[config.mk]
export PLATFORM = ihp-sg13g2
export DESIGN_NAME = change_dispenser
export DESIGN_NICKNAME = d
export VERILOG_FILES = /design/src/rtl/vm_pkg.sv /design/src/rtl/coin_stock.sv /design/src/rtl/change_dispenser.sv
export SDC_FILE = /design/constraint.sdc
export NUM_CORES = 1
export LEC_CHECK = 0
export ABC_CLOCK_PERIOD_IN_PS = 2350
export BUFFER_PORTS_ARGS = -buffer_cell sg13g2_buf_2
export CAP_MARGIN = 30
export CORE_AREA = 35 35 112 115
export CTS_CLUSTER_SIZE = 6
export DETAILED_ROUTE_END_ITERATION = 6
export DIE_AREA = 0 0 147 150
export PLACE_DENSITY_LB_ADDON = 0.1
export SETUP_SLACK_MARGIN = 0.15
export SLEW_MARGIN = 30
export SYNTH_ARGS = -nofsm -noshare
export SYNTH_HDL_FRONTEND = slang
export SYNTH_SLANG_ARGS = --single-unit
export TNS_END_PERCENT = 50
[constraint.sdc]
create_clock -name clk -period 2.35 [get_ports clk]
set_input_delay 0 -clock clk [delete_from_list [all_inputs] [get_ports clk]]
set_output_delay 0 -clock clk [all_outputs]
set_load 0.02 [all_outputs]
[src/rtl/vm_pkg.sv]
// Shared vending-machine types: coin bus encoding, change-dispenser states
// and the value of each coin in 5-cent units.
package vm_pkg;

  // Coin bus encoding, common to the coin acceptor and the change dispenser.
  typedef enum logic [1:0] {
    COIN_NONE   = 2'b00,
    COIN_NICKEL = 2'b01,
    COIN_DIME   = 2'b10
  } coin_t;

  typedef enum logic [2:0] {
    ST_IDLE,
    ST_CHECK,
    ST_DISPENSE,
    ST_DONE,
    ST_ERROR
  } chg_state_t;

  localparam int NICKEL_UNITS = 1;
  localparam int DIME_UNITS   = 2;

endpackage

[src/rtl/coin_stock.sv]
// Stock counter for one coin denomination: loads INIT on reset, counts up on
// refill (saturating at all-ones), counts down on dispense (never below zero).
// Simultaneous inc and dec cancel out.
module coin_stock #(
  parameter int STOCK_W = 6,
  parameter int INIT    = 8
) (
  input  logic               clk,
  input  logic               reset,
  input  logic               inc,
  input  logic               dec,
  output logic [STOCK_W-1:0] cnt
);

  localparam logic [STOCK_W-1:0] CNT_MAX  = '1;
  localparam logic [STOCK_W-1:0] CNT_INIT = STOCK_W'(INIT);
  localparam logic [STOCK_W-1:0] CNT_ONE  = STOCK_W'(1);

  // Stock register: reload on reset, otherwise apply refill/dispense.
  // NOTE: sequential state uses non-blocking (<=) so every register samples
  // the pre-edge values; blocking here would create order-dependent races.
  always_ff @(posedge clk) begin
    if (reset) begin
      cnt <= CNT_INIT;
    end else begin
      case ({inc, dec})
        2'b10:   if (cnt != CNT_MAX) cnt <= cnt + CNT_ONE;
        2'b01:   if (cnt != '0)      cnt <= cnt - CNT_ONE;
        default: cnt <= cnt;
      endcase
    end
  end

endmodule

[src/rtl/change_dispenser.sv]
// Change dispenser: accepts a change request in 5-cent units, picks the
// greedy dime-first coin mix against current stock, rejects requests that
// cannot be paid exactly, and streams the coins out with valid/ready.
module change_dispenser
  import vm_pkg::*;
#(
  parameter int AMT_W        = 4,
  parameter int STOCK_W      = 6,
  parameter int INIT_NICKELS = 8,
  parameter int INIT_DIMES   = 8
) (
  input  logic               clk,
  input  logic               reset,
  input  logic               req_valid,
  input  logic [AMT_W-1:0]   req_amt,
  output logic               req_ready,
  output logic               coin_valid,
  output logic [1:0]         coin,
  input  logic               coin_ready,
  output logic               done,
  output logic               err,
  input  logic               refill_nickel,
  input  logic               refill_dime,
  output logic [STOCK_W-1:0] nickel_cnt,
  output logic [STOCK_W-1:0] dime_cnt
);

  // Common width for comparing amounts against stock counts.
  localparam int CW = (STOCK_W > AMT_W) ? STOCK_W : AMT_W;
  localparam logic [AMT_W-1:0] DIME_U = AMT_W'(DIME_UNITS);
  localparam logic [AMT_W:0]   ONE_COIN = (AMT_W+1)'(1);

  chg_state_t       state, state_nxt;
  logic [AMT_W-1:0] amt_q, amt_nxt;
  logic [AMT_W-1:0] dimes_left, dimes_left_nxt;
  logic [AMT_W-1:0] nickels_left, nickels_left_nxt;
  logic [CW-1:0]    half_amt, dime_avail, d_use_w;
  logic [AMT_W-1:0] d_use, n_use;
  logic             xfer, dec_dime, dec_nickel;
  coin_t            coin_c;

  // Greedy mix: as many dimes as stock and amount allow, nickels for the rest.
  always_comb begin
    half_amt   = CW'(amt_q >> 1);
    dime_avail = CW'(dime_cnt);
    d_use_w    = (dime_avail < half_amt) ? dime_avail : half_amt;
    d_use      = AMT_W'(d_use_w);
    n_use      = amt_q - d_use * DIME_U;
  end

  assign xfer       = coin_valid & coin_ready;
  assign dec_dime   = xfer && (dimes_left != '0);
  assign dec_nickel = xfer && (dimes_left == '0);

  // Control registers; reset aborts any request in flight.
  always_ff @(posedge clk) begin
    if (reset) begin
      state        <= ST_IDLE;
      amt_q        <= '0;
      dimes_left   <= '0;
      nickels_left <= '0;
    end else begin
      state        <= state_nxt;
      amt_q        <= amt_nxt;
      dimes_left   <= dimes_left_nxt;
      nickels_left <= nickels_left_nxt;
    end
  end

  // Next-state, mix loading and per-state outputs.
  // NOTE: every signal written here gets a default first, so no path through
  // the case can leave one unassigned and infer a latch.
  always_comb begin
    state_nxt        = state;
    amt_nxt          = amt_q;
    dimes_left_nxt   = dimes_left;
    nickels_left_nxt = nickels_left;
    req_ready        = 1'b0;
    coin_valid       = 1'b0;
    coin_c           = COIN_NONE;
    done             = 1'b0;
    err              = 1'b0;

    case (state)
      ST_IDLE: begin
        req_ready = 1'b1;
        if (req_valid) begin
          amt_nxt   = req_amt;
          state_nxt = ST_CHECK;
        end
      end
      ST_CHECK: begin
        if (amt_q == '0) begin
          state_nxt = ST_DONE;
        end else if (CW'(n_use) > CW'(nickel_cnt)) begin
          state_nxt = ST_ERROR;
        end else begin
          dimes_left_nxt   = d_use;
          nickels_left_nxt = n_use;
          state_nxt        = ST_DISPENSE;
        end
      end
      ST_DISPENSE: begin
        coin_valid = 1'b1;
        coin_c     = (dimes_left != '0) ? COIN_DIME : COIN_NICKEL;
        if (xfer) begin
          if (dimes_left != '0) dimes_left_nxt   = dimes_left - AMT_W'(1);
          else                  nickels_left_nxt = nickels_left - AMT_W'(1);
          if (({1'b0, dimes_left} + {1'b0, nickels_left}) == ONE_COIN)
            state_nxt = ST_DONE;
        end
      end
      ST_DONE: begin
        done      = 1'b1;
        state_nxt = ST_IDLE;
      end
      ST_ERROR: begin
        err       = 1'b1;
        state_nxt = ST_IDLE;
      end
      default: state_nxt = ST_IDLE;
    endcase
  end

  assign coin = coin_c;

  coin_stock #(.STOCK_W(STOCK_W), .INIT(INIT_NICKELS)) u_nickel_stock (
    .clk   (clk),
    .reset (reset),
    .inc   (refill_nickel),
    .dec   (dec_nickel),
    .cnt   (nickel_cnt)
  );

  coin_stock #(.STOCK_W(STOCK_W), .INIT(INIT_DIMES)) u_dime_stock (
    .clk   (clk),
    .reset (reset),
    .inc   (refill_dime),
    .dec   (dec_dime),
    .cnt   (dime_cnt)
  );

endmodule

==> results.sh, run 1 <==
export IMPL_status="completed"
export IMPL_required_ns=2.41
export IMPL_synth_common_cells="37 x nor2_1, 27 x dfrbpq_1, 22 x nand2_1, 22 x o21ai_1, 21 x nand2b_1"
export IMPL_yosysMostFrequentCell="nor2_1"
export IMPL_fillerInstances=305
export IMPL_routed_via_density=5.68
export IMPL_cts_htree_levels=2
export IMPL_grt_overflow_total=0
export IMPL_yosysSeqAreaShare=0.364
export IMPL_place_area_sq_mm=0.00403
export IMPL_max_clock_freq_mhz=569
export IMPL_synth_top_area_frac=0.364
export IMPL_pwr_share_clk=0.170
export IMPL_antenna_found_initial=0
export IMPL_r2r_end="nickels_left[1]"
export IMPL_firstDrtPassIters=4
export IMPL_netlist_top_cells_area="dfrbpq_1 36%, nor2_1 7.4%, xnor2_1 5.6%"
export IMPL_die_h_microns=150
export IMPL_tightest_slew_ns=0.422
export IMPL_routed_wl_microns=6980
export IMPL_cts_tree="done"
export IMPL_hold_viol=0
export IMPL_hpwlAfterDp_microns=5670
export IMPL_yosys_area_top_type="dfrbpq_1"
export IMPL_grt_usage=0.0423
export IMPL_p_comb_frac=0.198
export IMPL_rrSetupSlack_ns=0.59
export IMPL_hold_class="in2reg"
export IMPL_synthFlopType="dfrbpq_1"
export IMPL_rr_startpoint="u_dime_stock.cnt[1]"
export IMPL_whs_ns=0.0329
export IMPL_rsz0062_at_grt="no"
export IMPL_final_area_sq_mm=0.00417
export IMPL_clk_pin_slew_worst_paths_ns=0.05
export IMPL_peakVddDrop_v=0.00301
export IMPL_p_int_mw=0.812
export IMPL_grt_pass1_wl_microns=10900
export IMPL_taps=0
export IMPL_fin_crit_ns=1.76
export IMPL_setup_viol=0
export IMPL_arrival_ns=1.82
export IMPL_hold_start="req_valid"
export IMPL_switching_power_mw=0.241
export IMPL_grt_max_degree=9
export IMPL_synth_seq_cells=27
export IMPL_syn_avg_cell_area_sq_um=13.8
export IMPL_utilization=0.718
export IMPL_initial_core_util=0.625
export IMPL_fin_crit_sh=0.748
export IMPL_fin_tns_setup_ns=0
export IMPL_num_io_pins=28
export IMPL_path_class="reg2reg"
export IMPL_drv_fanout=0
export IMPL_max_cap_viol_count=0
export IMPL_grt_pass1_vias=1814
export IMPL_postRouteAntennaNets=0
export IMPL_power_total_mw=1.05
export IMPL_wl_per_cell_microns=21.2
export IMPL_preCtsSetupSlack_ns=0.636
export IMPL_diodes=0
export IMPL_skew_ns=0.00384
export IMPL_holdPathEnd="amt_q[0]"
export IMPL_place_congestion=0.489
export IMPL_min_path_cells=3
export IMPL_maxSlewHeadroom=0.832
export IMPL_vias=1870
export IMPL_place_inst=319
export IMPL_drive_gt1_frac=0.137
export IMPL_final_cells=329
export IMPL_seq_power_share=0.632
export IMPL_clk_path_buf_depth=2
export IMPL_cp_start_kind="register"
export IMPL_synth_area_sq_mm=0.00363
export IMPL_core_sq_mm=0.00581
export IMPL_power_leakage_nw=118
export IMPL_postSynthCellCount=263
export IMPL_io_buffers=27
export IMPL_layout_nets=340
export IMPL_reg2reg_depth=10
export IMPL_power_density_mw_per_mm2=252
export IMPL_row_count=20
export IMPL_drc=0
export IMPL_endpoint_kind="register"
export IMPL_ys_types=35
export IMPL_cp_max_fo=8
export IMPL_numCtsBuffers=5
export IMPL_ys_warnings_count=1
export IMPL_p_sw_frac=0.229
export IMPL_drtIter0Drc=91
export IMPL_die_width_microns=147
export IMPL_die_area_sq_mm=0.0221
export IMPL_cts_sinks=27
export IMPL_clk_latency_ns=0.20
export IMPL_setup_ws_ns=0.592
export IMPL_syn_to_final_growth_pct=14.9
export IMPL_finalMaxSlewViolations=0
export IMPL_root_buffer="buf_4"
cells by family (layout without fill, tap and decap cells):
logic type             Yosys count  count (layout)  synth area share
other                            1              27           0.00200
AO/OA/AOI/OAI                   56              56             0.156
AND/OR/NAND/NOR                139             139             0.347
multiplexers                     2               2            0.0100
buffers and inverters           21              61            0.0525
flip-flops                      27              27             0.364
XOR/XNOR                        17              17            0.0680
cell usage in the layout (no fill, tap or decap), types with 3 or more instances in the layout:
master	netlist	final
buf_4	1	5
dfrbpq_1	27	27
o21ai_1	22	22
dlygate4sd3_1	0	4
buf_1	5	13
and2_1	5	5
xnor2_1	14	14
a221oi_1	3	3
nand4_1	4	4
a22oi_1	5	5
inv_1	11	12
nand2_1	22	22
nor2_1	37	37
nor3_1	12	12
nor2b_1	9	9
a21o_1	6	6
buf_2	1	27
nor3_2	4	4
tiehi	1	27
nand3_1	8	8
a21oi_1	18	18
nand2b_1	21	21
xor2_1	3	3
power groups by stage:
| stage | sequential [mW] | combinational (mW) | clock (mW) |
|---|---|---|---|
| 2_1_floorplan | 0.675 | 0.156 | 0 |
| 3_3_place_gp | 0.674 | 0.201 | 0 |
| 3_5_place_dp | 0.674 | 0.204 | 0 |
| 4_1_cts | 0.665 | 0.208 | 0.184 |
| 5_1_grt | 0.667 | 0.231 | 0.200 |
| 6_report | 0.665 | 0.209 | 0.179 |
flip-flops by register name (all words and copies together), names as in the netlist:
register,count
u_dime_stock.cnt,6
u_nickel_stock.cnt,6
amt_q,4
dimes_left,4
nickels_left,4
state,3
repair_timing:
action,4_1_cts,5_1_grt
gates resized for setup,0,0
hold buffers,4,0
setup buffers,0,0
endpoints found under the hold margin,4,0
worst max-delay path: stages, from the launching register on:
cell and delay, ns:
dfrbpq_1 0.24, buf_1 0.15, xnor2_1 0.11, xnor2_1 0.16, nor3_1 0.08, nor4_1 0.16
a221oi_1 0.08, o21ai_1 0.19, buf_1 0.21, nand2b_2 0.12, o21ai_1 0.12
routing by layer:
layer | part of all wire | vias up | routed length (microns) | global-route usage
Metal5 | 0 | - | 0 | 0
Metal4 | 0.027 | 0 | 191 | 0
Metal3 | 0.44 | 38 | 3100 | 0.0673
Metal2 | 0.53 | 812 | 3690 | 0.106
Metal1 | - | 1020 | - | -
final cells by class:
type                            count  area, sq um  share of cell area
Multi-Input combinational cell    214         2110               0.506
Sequential cell                    27         1320               0.317
Timing Repair Buffer               44          405              0.0970
Tie cell                           27          196              0.0470
Clock buffer                        5         72.6              0.0174
Inverter                           11         59.9              0.0144
Clock inverter                      1         5.44             0.00130
worst max-delay path by stage:
stage	slack [ns]	endpoint	from	depth (start not counted)
final	0.59	nickels_left[1]	u_dime_stock.cnt[1]	10
after global routing	0.46	nickels_left[1]	u_dime_stock.cnt[1]	10
after CTS	0.62	nickels_left[1]	u_dime_stock.cnt[1]	10
after detailed placement	0.64	nickels_left[1]	u_dime_stock.cnt[1]	10
after floorplan	0.92	nickels_left[2]	u_dime_stock.cnt[2]	9
after global placement	0.69	nickels_left[2]	u_dime_stock.cnt[2]	10
Note: power is estimated with default switching activity, not from simulation.
==> inputs of run 2 (changes only) <==
- ABC_CLOCK_PERIOD_IN_PS: 2350 -> 1800
- CORE_AREA: 35 35 112 115 -> 35 35 115 118
- DIE_AREA: 0 0 147 150 -> 0 0 150 153
- clock period: 2.35 -> 1.8 ns (I/O delays scaled with it)
==> run 2 against run 1 <==
Critical path depth did not move. Worst hold slack improved by 0.00068 ns. Non-clock buffer count rose by 9. First-iteration DRC count rose by 29%. Register-to-register slack got worse by 0.36 ns.
==> results.sh, run 2 (same netlist as run 1, synthesis figures left out) <==
export IMPL_drv_fanout=0
export IMPL_clk_path_buf_depth=2
export IMPL_setup_ws_ns=0.234
export IMPL_row_count=21
export IMPL_grt_max_degree=9
export IMPL_fillerInstances=349
export IMPL_place_inst=322
export IMPL_final_cells=338
export IMPL_vias=1884
export IMPL_min_path_cells=3
export IMPL_endpoint_kind="register"
export IMPL_initial_core_util=0.574
export IMPL_max_cap_viol_count=0
export IMPL_path_delay_family="simple AND/OR/NAND/NOR gates"
export IMPL_final_cell_mix="37 x nor2_1, 29 x buf_2, 27 x tiehi"
export IMPL_fin_crit_sh=0.870
export IMPL_path_cells="nor4_2 > nand2_2 > buf_1 > nor3_1 > nor4_1 > a221oi_1 > o21ai_1 > buf_2 > a21o_1 > a21oi_1"
export IMPL_cp_buffers_inverters=2
export IMPL_core_sq_mm=0.00633
export IMPL_hold_viol=0
export IMPL_cts_tree="done"
export IMPL_clk_latency_ns=0.19
export IMPL_skew_ns=0.00278
export IMPL_path_class="reg2reg"
export IMPL_fin_tns_setup_ns=0
export IMPL_slowest_stage="dfrbpq_2"
export IMPL_utilization=0.672
export IMPL_peakVddDrop_v=0.00958
export IMPL_setup_viol=0
export IMPL_holdPathEnd="amt_q[2]"
export IMPL_tightest_slew_ns=0.384
export IMPL_routed_via_density=5.57
export IMPL_num_io_pins=28
export IMPL_grt_pass1_wl_microns=11000
export IMPL_reg_top3="u_dime_stock.cnt (6), u_nickel_stock.cnt (6)"
export IMPL_io_buffers=27
export IMPL_cp_max_fo=7
export IMPL_root_buffer="buf_4"
export IMPL_fin_crit_ns=1.57
export IMPL_die_h_microns=153
export IMPL_status="completed"
export IMPL_power_density_mw_per_mm2=324
export IMPL_dr_wl_metal3_microns=3160
export IMPL_place_area_sq_mm=0.00405
export IMPL_rrSetupSlack_ns=0.23
export IMPL_die_width_microns=150
export IMPL_antenna_found_initial=0
export IMPL_drc=0
export IMPL_taps=0
export IMPL_slowest_delay_ns=0.23
export IMPL_preCtsSetupSlack_ns=0.227
export IMPL_place_congestion=0.495
export IMPL_rr_startpoint="u_dime_stock.cnt[4]"
export IMPL_power_total_mw=1.38
export IMPL_hold_start="req_valid"
export IMPL_power_leakage_nw=145
export IMPL_cp_start_kind="register"
export IMPL_layout_nets=349
export IMPL_arrival_ns=1.64
export IMPL_final_common_cell="nor2_1"
export IMPL_drive_gt1_frac=0.157
export IMPL_wl_per_cell_microns=21.3
export IMPL_die_area_sq_mm=0.0230
export IMPL_final_area_sq_mm=0.00425
export IMPL_dr_wl_metal4_microns=153
export IMPL_whs_ns=0.0336
export IMPL_hold_class="in2reg"
export IMPL_firstDrtPassIters=4
export IMPL_reg2reg_depth=10
export IMPL_finalMaxSlewViolations=0
export IMPL_rsz0062_at_grt="no"
export IMPL_cts_sinks=27
export IMPL_numCtsBuffers=5
export IMPL_grt_usage=0.0409
export IMPL_max_clock_freq_mhz=639
export IMPL_cts_htree_levels=2
export IMPL_required_ns=1.87
export IMPL_syn_to_final_growth_pct=17.1
export IMPL_diodes=0
export IMPL_grt_pass1_vias=1783
export IMPL_grt_overflow_total=0
export IMPL_postRouteAntennaNets=0
export IMPL_hpwlAfterDp_microns=5670
export IMPL_drtIter0Drc=117
export IMPL_routed_wl_microns=7190
export IMPL_metal2Wirelength_microns=3880
export IMPL_clk_pin_slew_worst_paths_ns=0.05
export IMPL_r2r_end="nickels_left[2]"
export IMPL_maxSlewHeadroom=0.847
## run 2: cell count changes in the layout (fill, tap and decap cells not counted)
cell	change
buf_1	+7
dfrbpq_1	-5
dfrbpq_2	+5
buf_2	+2
nor2b_1	-1
nor2b_2	+1
## run 2: worst register-to-register path, stage delays in order (launching register included)
cell and delay, ns:
dfrbpq_2 0.23, nor4_2 0.19, nand2_2 0.16, buf_1 0.12, nor3_1 0.13, nor4_1 0.08
a221oi_1 0.12, o21ai_1 0.11, buf_2 0.12, a21o_1 0.11, a21oi_1 0.07
## run 2: routing by layer
| layer | GRT usage | up-vias | share of wire |
|---|---|---|---|
| Metal1 | - | 1040 | - |
| Metal5 | 0 | - | 0 |
| Metal4 | 0 | 0 | 0.021 |
| Metal2 | 0.101 | 823 | 0.54 |
| Metal3 | 0.0658 | 21 | 0.44 |
## run 2: power breakdown
part / total, mW / switching (mW) / internal, mW
logic: 0.276 / 0.162 / 0.113
clock network: 0.228 / 0.124 / 0.104
registers: 0.872 / 0.0242 / 0.848
total: 1.38 / 0.311 / 1.07
## run 2: layout make-up
cell class / instances / area [sq um] / share of cell area
flip-flops and latches: 27 / 1330 / 0.313
repair buffers: 53 / 474 / 0.111
clock inverters: 1 / 5.44 / 0.00128
inverters: 11 / 59.9 / 0.0141
clock buffers: 5 / 72.6 / 0.0171
multi-input cells: 214 / 2110 / 0.497
tie cells: 27 / 196 / 0.0461
## run 2: worst max path at each step
stage	from	to	depth (start not counted)
after floorplan	u_dime_stock.cnt[2]	nickels_left[2]	9
after global placement	u_dime_stock.cnt[3]	nickels_left[2]	9
after detailed placement	u_dime_stock.cnt[3]	nickels_left[2]	9
after CTS	u_dime_stock.cnt[3]	nickels_left[2]	9
after global routing	u_dime_stock.cnt[4]	nickels_left[2]	10
final	u_dime_stock.cnt[4]	nickels_left[2]	10
## run 2: repair_timing
action                                  CTS  global route
hold buffers                              4             0
setup buffers                             0             6
endpoints found under the setup margin    0             7
hold endpoints to repair                  4             0
gates resized for setup                   0             8
==> inputs of run 3 (changes only) <==
- REMOVE_ABC_BUFFERS: default -> 1
==> run 3 against run 2 <==
Utilization is 0.14 points higher. Die area stayed put. Combinational power is 2% higher. Global-route usage is 0.077 points higher. Sequential power hardly changed. Power is 0.43% higher. Routed wire length is 2.1% higher. Cell count is 0.59% higher. Critical endpoint is now dimes_left[0]. Largest power group unchanged.
==> results.sh, run 3 (same netlist as run 1, synthesis figures left out) <==
export IMPL_cts_htree_levels=2
export IMPL_required_ns=1.88
export IMPL_drv_fanout=0
export IMPL_io_buffers=27
export IMPL_maxSlewHeadroom=0.819
export IMPL_place_congestion=0.500
export IMPL_hpwlAfterDp_microns=5770
export IMPL_cp_start_kind="register"
export IMPL_cts_tree="done"
export IMPL_p_int_mw=1.07
export IMPL_antenna_found_initial=0
export IMPL_reg2reg_depth=9
export IMPL_row_count=21
export IMPL_routed_wl_microns=7350
export IMPL_p_comb_frac=0.204
export IMPL_status="completed"
export IMPL_final_common_cell="nor2_1"
export IMPL_cts_sinks=27
export IMPL_grt_usage=0.0417
export IMPL_core_sq_mm=0.00633
export IMPL_die_h_microns=153
export IMPL_hold_start="req_valid"
export IMPL_power_leakage_nw=144
export IMPL_holdPathEnd="amt_q[2]"
export IMPL_taps=0
export IMPL_p_sw_frac=0.228
export IMPL_fin_crit_ns=1.56
export IMPL_path_class="reg2reg"
export IMPL_cp_max_fo=6
export IMPL_die_area_sq_mm=0.0230
export IMPL_grt_max_degree=9
export IMPL_initial_core_util=0.574
export IMPL_grt_pass1_vias=1848
export IMPL_seq_power_share=0.630
export IMPL_hold_viol=0
export IMPL_power_density_mw_per_mm2=324
export IMPL_drc=0
export IMPL_routed_via_density=5.60
export IMPL_final_cell_mix="37 x nor2_1, 27 x tiehi, 27 x buf_2"
export IMPL_preCtsSetupSlack_ns=0.170
export IMPL_vias=1904
export IMPL_rrSetupSlack_ns=0.24
export IMPL_switching_power_mw=0.315
export IMPL_rsz0062_at_grt="no"
export IMPL_pwr_share_clk=0.166
export IMPL_clk_latency_ns=0.20
export IMPL_syn_to_final_growth_pct=17.4
export IMPL_hold_class="in2reg"
export IMPL_layout_nets=351
export IMPL_drtIter0Drc=102
export IMPL_setup_ws_ns=0.235
export IMPL_max_clock_freq_mhz=639
export IMPL_fin_crit_sh=0.869
export IMPL_finalMaxSlewViolations=0
export IMPL_clk_path_buf_depth=2
export IMPL_die_width_microns=150
export IMPL_peakVddDrop_v=0.00380
export IMPL_grt_pass1_wl_microns=11000
export IMPL_tightest_slew_ns=0.453
export IMPL_wl_per_cell_microns=21.6
export IMPL_arrival_ns=1.65
export IMPL_utilization=0.674
export IMPL_skew_ns=0.00389
export IMPL_max_cap_viol_count=0
export IMPL_clk_pin_slew_worst_paths_ns=0.05
export IMPL_numCtsBuffers=5
export IMPL_diodes=0
export IMPL_place_area_sq_mm=0.00406
export IMPL_r2r_end="dimes_left[0]"
export IMPL_grt_overflow_total=0
export IMPL_setup_viol=0
export IMPL_final_area_sq_mm=0.00426
export IMPL_num_io_pins=28
export IMPL_drive_gt1_frac=0.150
export IMPL_reg_top3="u_dime_stock.cnt (6), u_nickel_stock.cnt (6)"
export IMPL_root_buffer="buf_4"
export IMPL_firstDrtPassIters=4
export IMPL_endpoint_kind="register"
export IMPL_min_path_cells=3
export IMPL_postRouteAntennaNets=0
export IMPL_fin_tns_setup_ns=0
export IMPL_rr_startpoint="amt_q[1]"
run 3: cell types whose count changed in the layout (fill, tap and decap cells not counted), sizes merged:
cell	previous run	this run
buf	54	56
run 3: layout make-up:
class                           instances  area (sq um)
Sequential cell                        27          1330
Clock inverter                          1          5.44
Tie cell                               27           196
Timing Repair Buffer                   55           484
Fill cell                             349          2060
Multi-Input combinational cell        214          2110
Inverter                               11          59.9
Clock buffer                            5          72.6
run 3: power groups by stage:
stage / Clock [mW] / Combinational [mW] / Sequential (mW)
2_1_floorplan: 0 / 0.162 / 0.896
3_3_place_gp: 0 / 0.268 / 0.880
3_5_place_dp: 0 / 0.270 / 0.881
4_1_cts: 0.239 / 0.276 / 0.869
5_1_grt: 0.257 / 0.308 / 0.873
6_report: 0.229 / 0.282 / 0.871
run 3: per-stage QoR:
stage          power [mW]  cells  hold slack [ns]
2_1_floorplan        1.06    279           0.0527
3_5_place_dp         1.15    323            0.178
3_3_place_gp         1.15    323            0.179
4_1_cts              1.38    333           0.0158
6_report             1.38    340           0.0312
5_1_grt              1.44    340           0.0290
run 3: worst max-delay path by stage:
stage / from / end / slack (ns) / depth (start not counted)
6_report: amt_q[1] / dimes_left[0] / 0.24 / 9
5_1_grt: u_dime_stock.cnt[4] / dimes_left[2] / 0.14 / 10
4_1_cts: u_dime_stock.cnt[3] / dimes_left[2] / 0.16 / 9
3_5_place_dp: u_dime_stock.cnt[3] / dimes_left[2] / 0.17 / 9
3_3_place_gp: u_dime_stock.cnt[3] / nickels_left[0] / 0.24 / 9
2_1_floorplan: u_dime_stock.cnt[0] / dimes_left[0] / 0.20 / 8
run 3: routing by layer:
layer,global-route usage,wire (microns),share of wire
Metal5,0,0,0
Metal4,0,152,0.021
Metal3,0.0684,3250,0.44
Metal2,0.101,3940,0.54
run 3: worst max-delay path, stage by stage (launching register included):
cell and delay (ns):
dfrbpq_2 0.21, nand2b_2 0.15, xnor2_1 0.17, nor3_1 0.08
nor4_1 0.17, a221oi_1 0.08, o21ai_1 0.23, buf_1 0.13
mux2_1 0.17, nor2_2 0.04
run 3: what timing repair did:
| action | in CTS | in global routing |
|---|---|---|
| pin swaps | 1 | 7 |
| endpoints found under the hold margin | 4 | 0 |
| resized for setup | 0 | 6 |
| setup buffers | 0 | 7 |
| hold buffers | 4 | 0 |
| endpoints found under the setup margin | 1 | 8 |
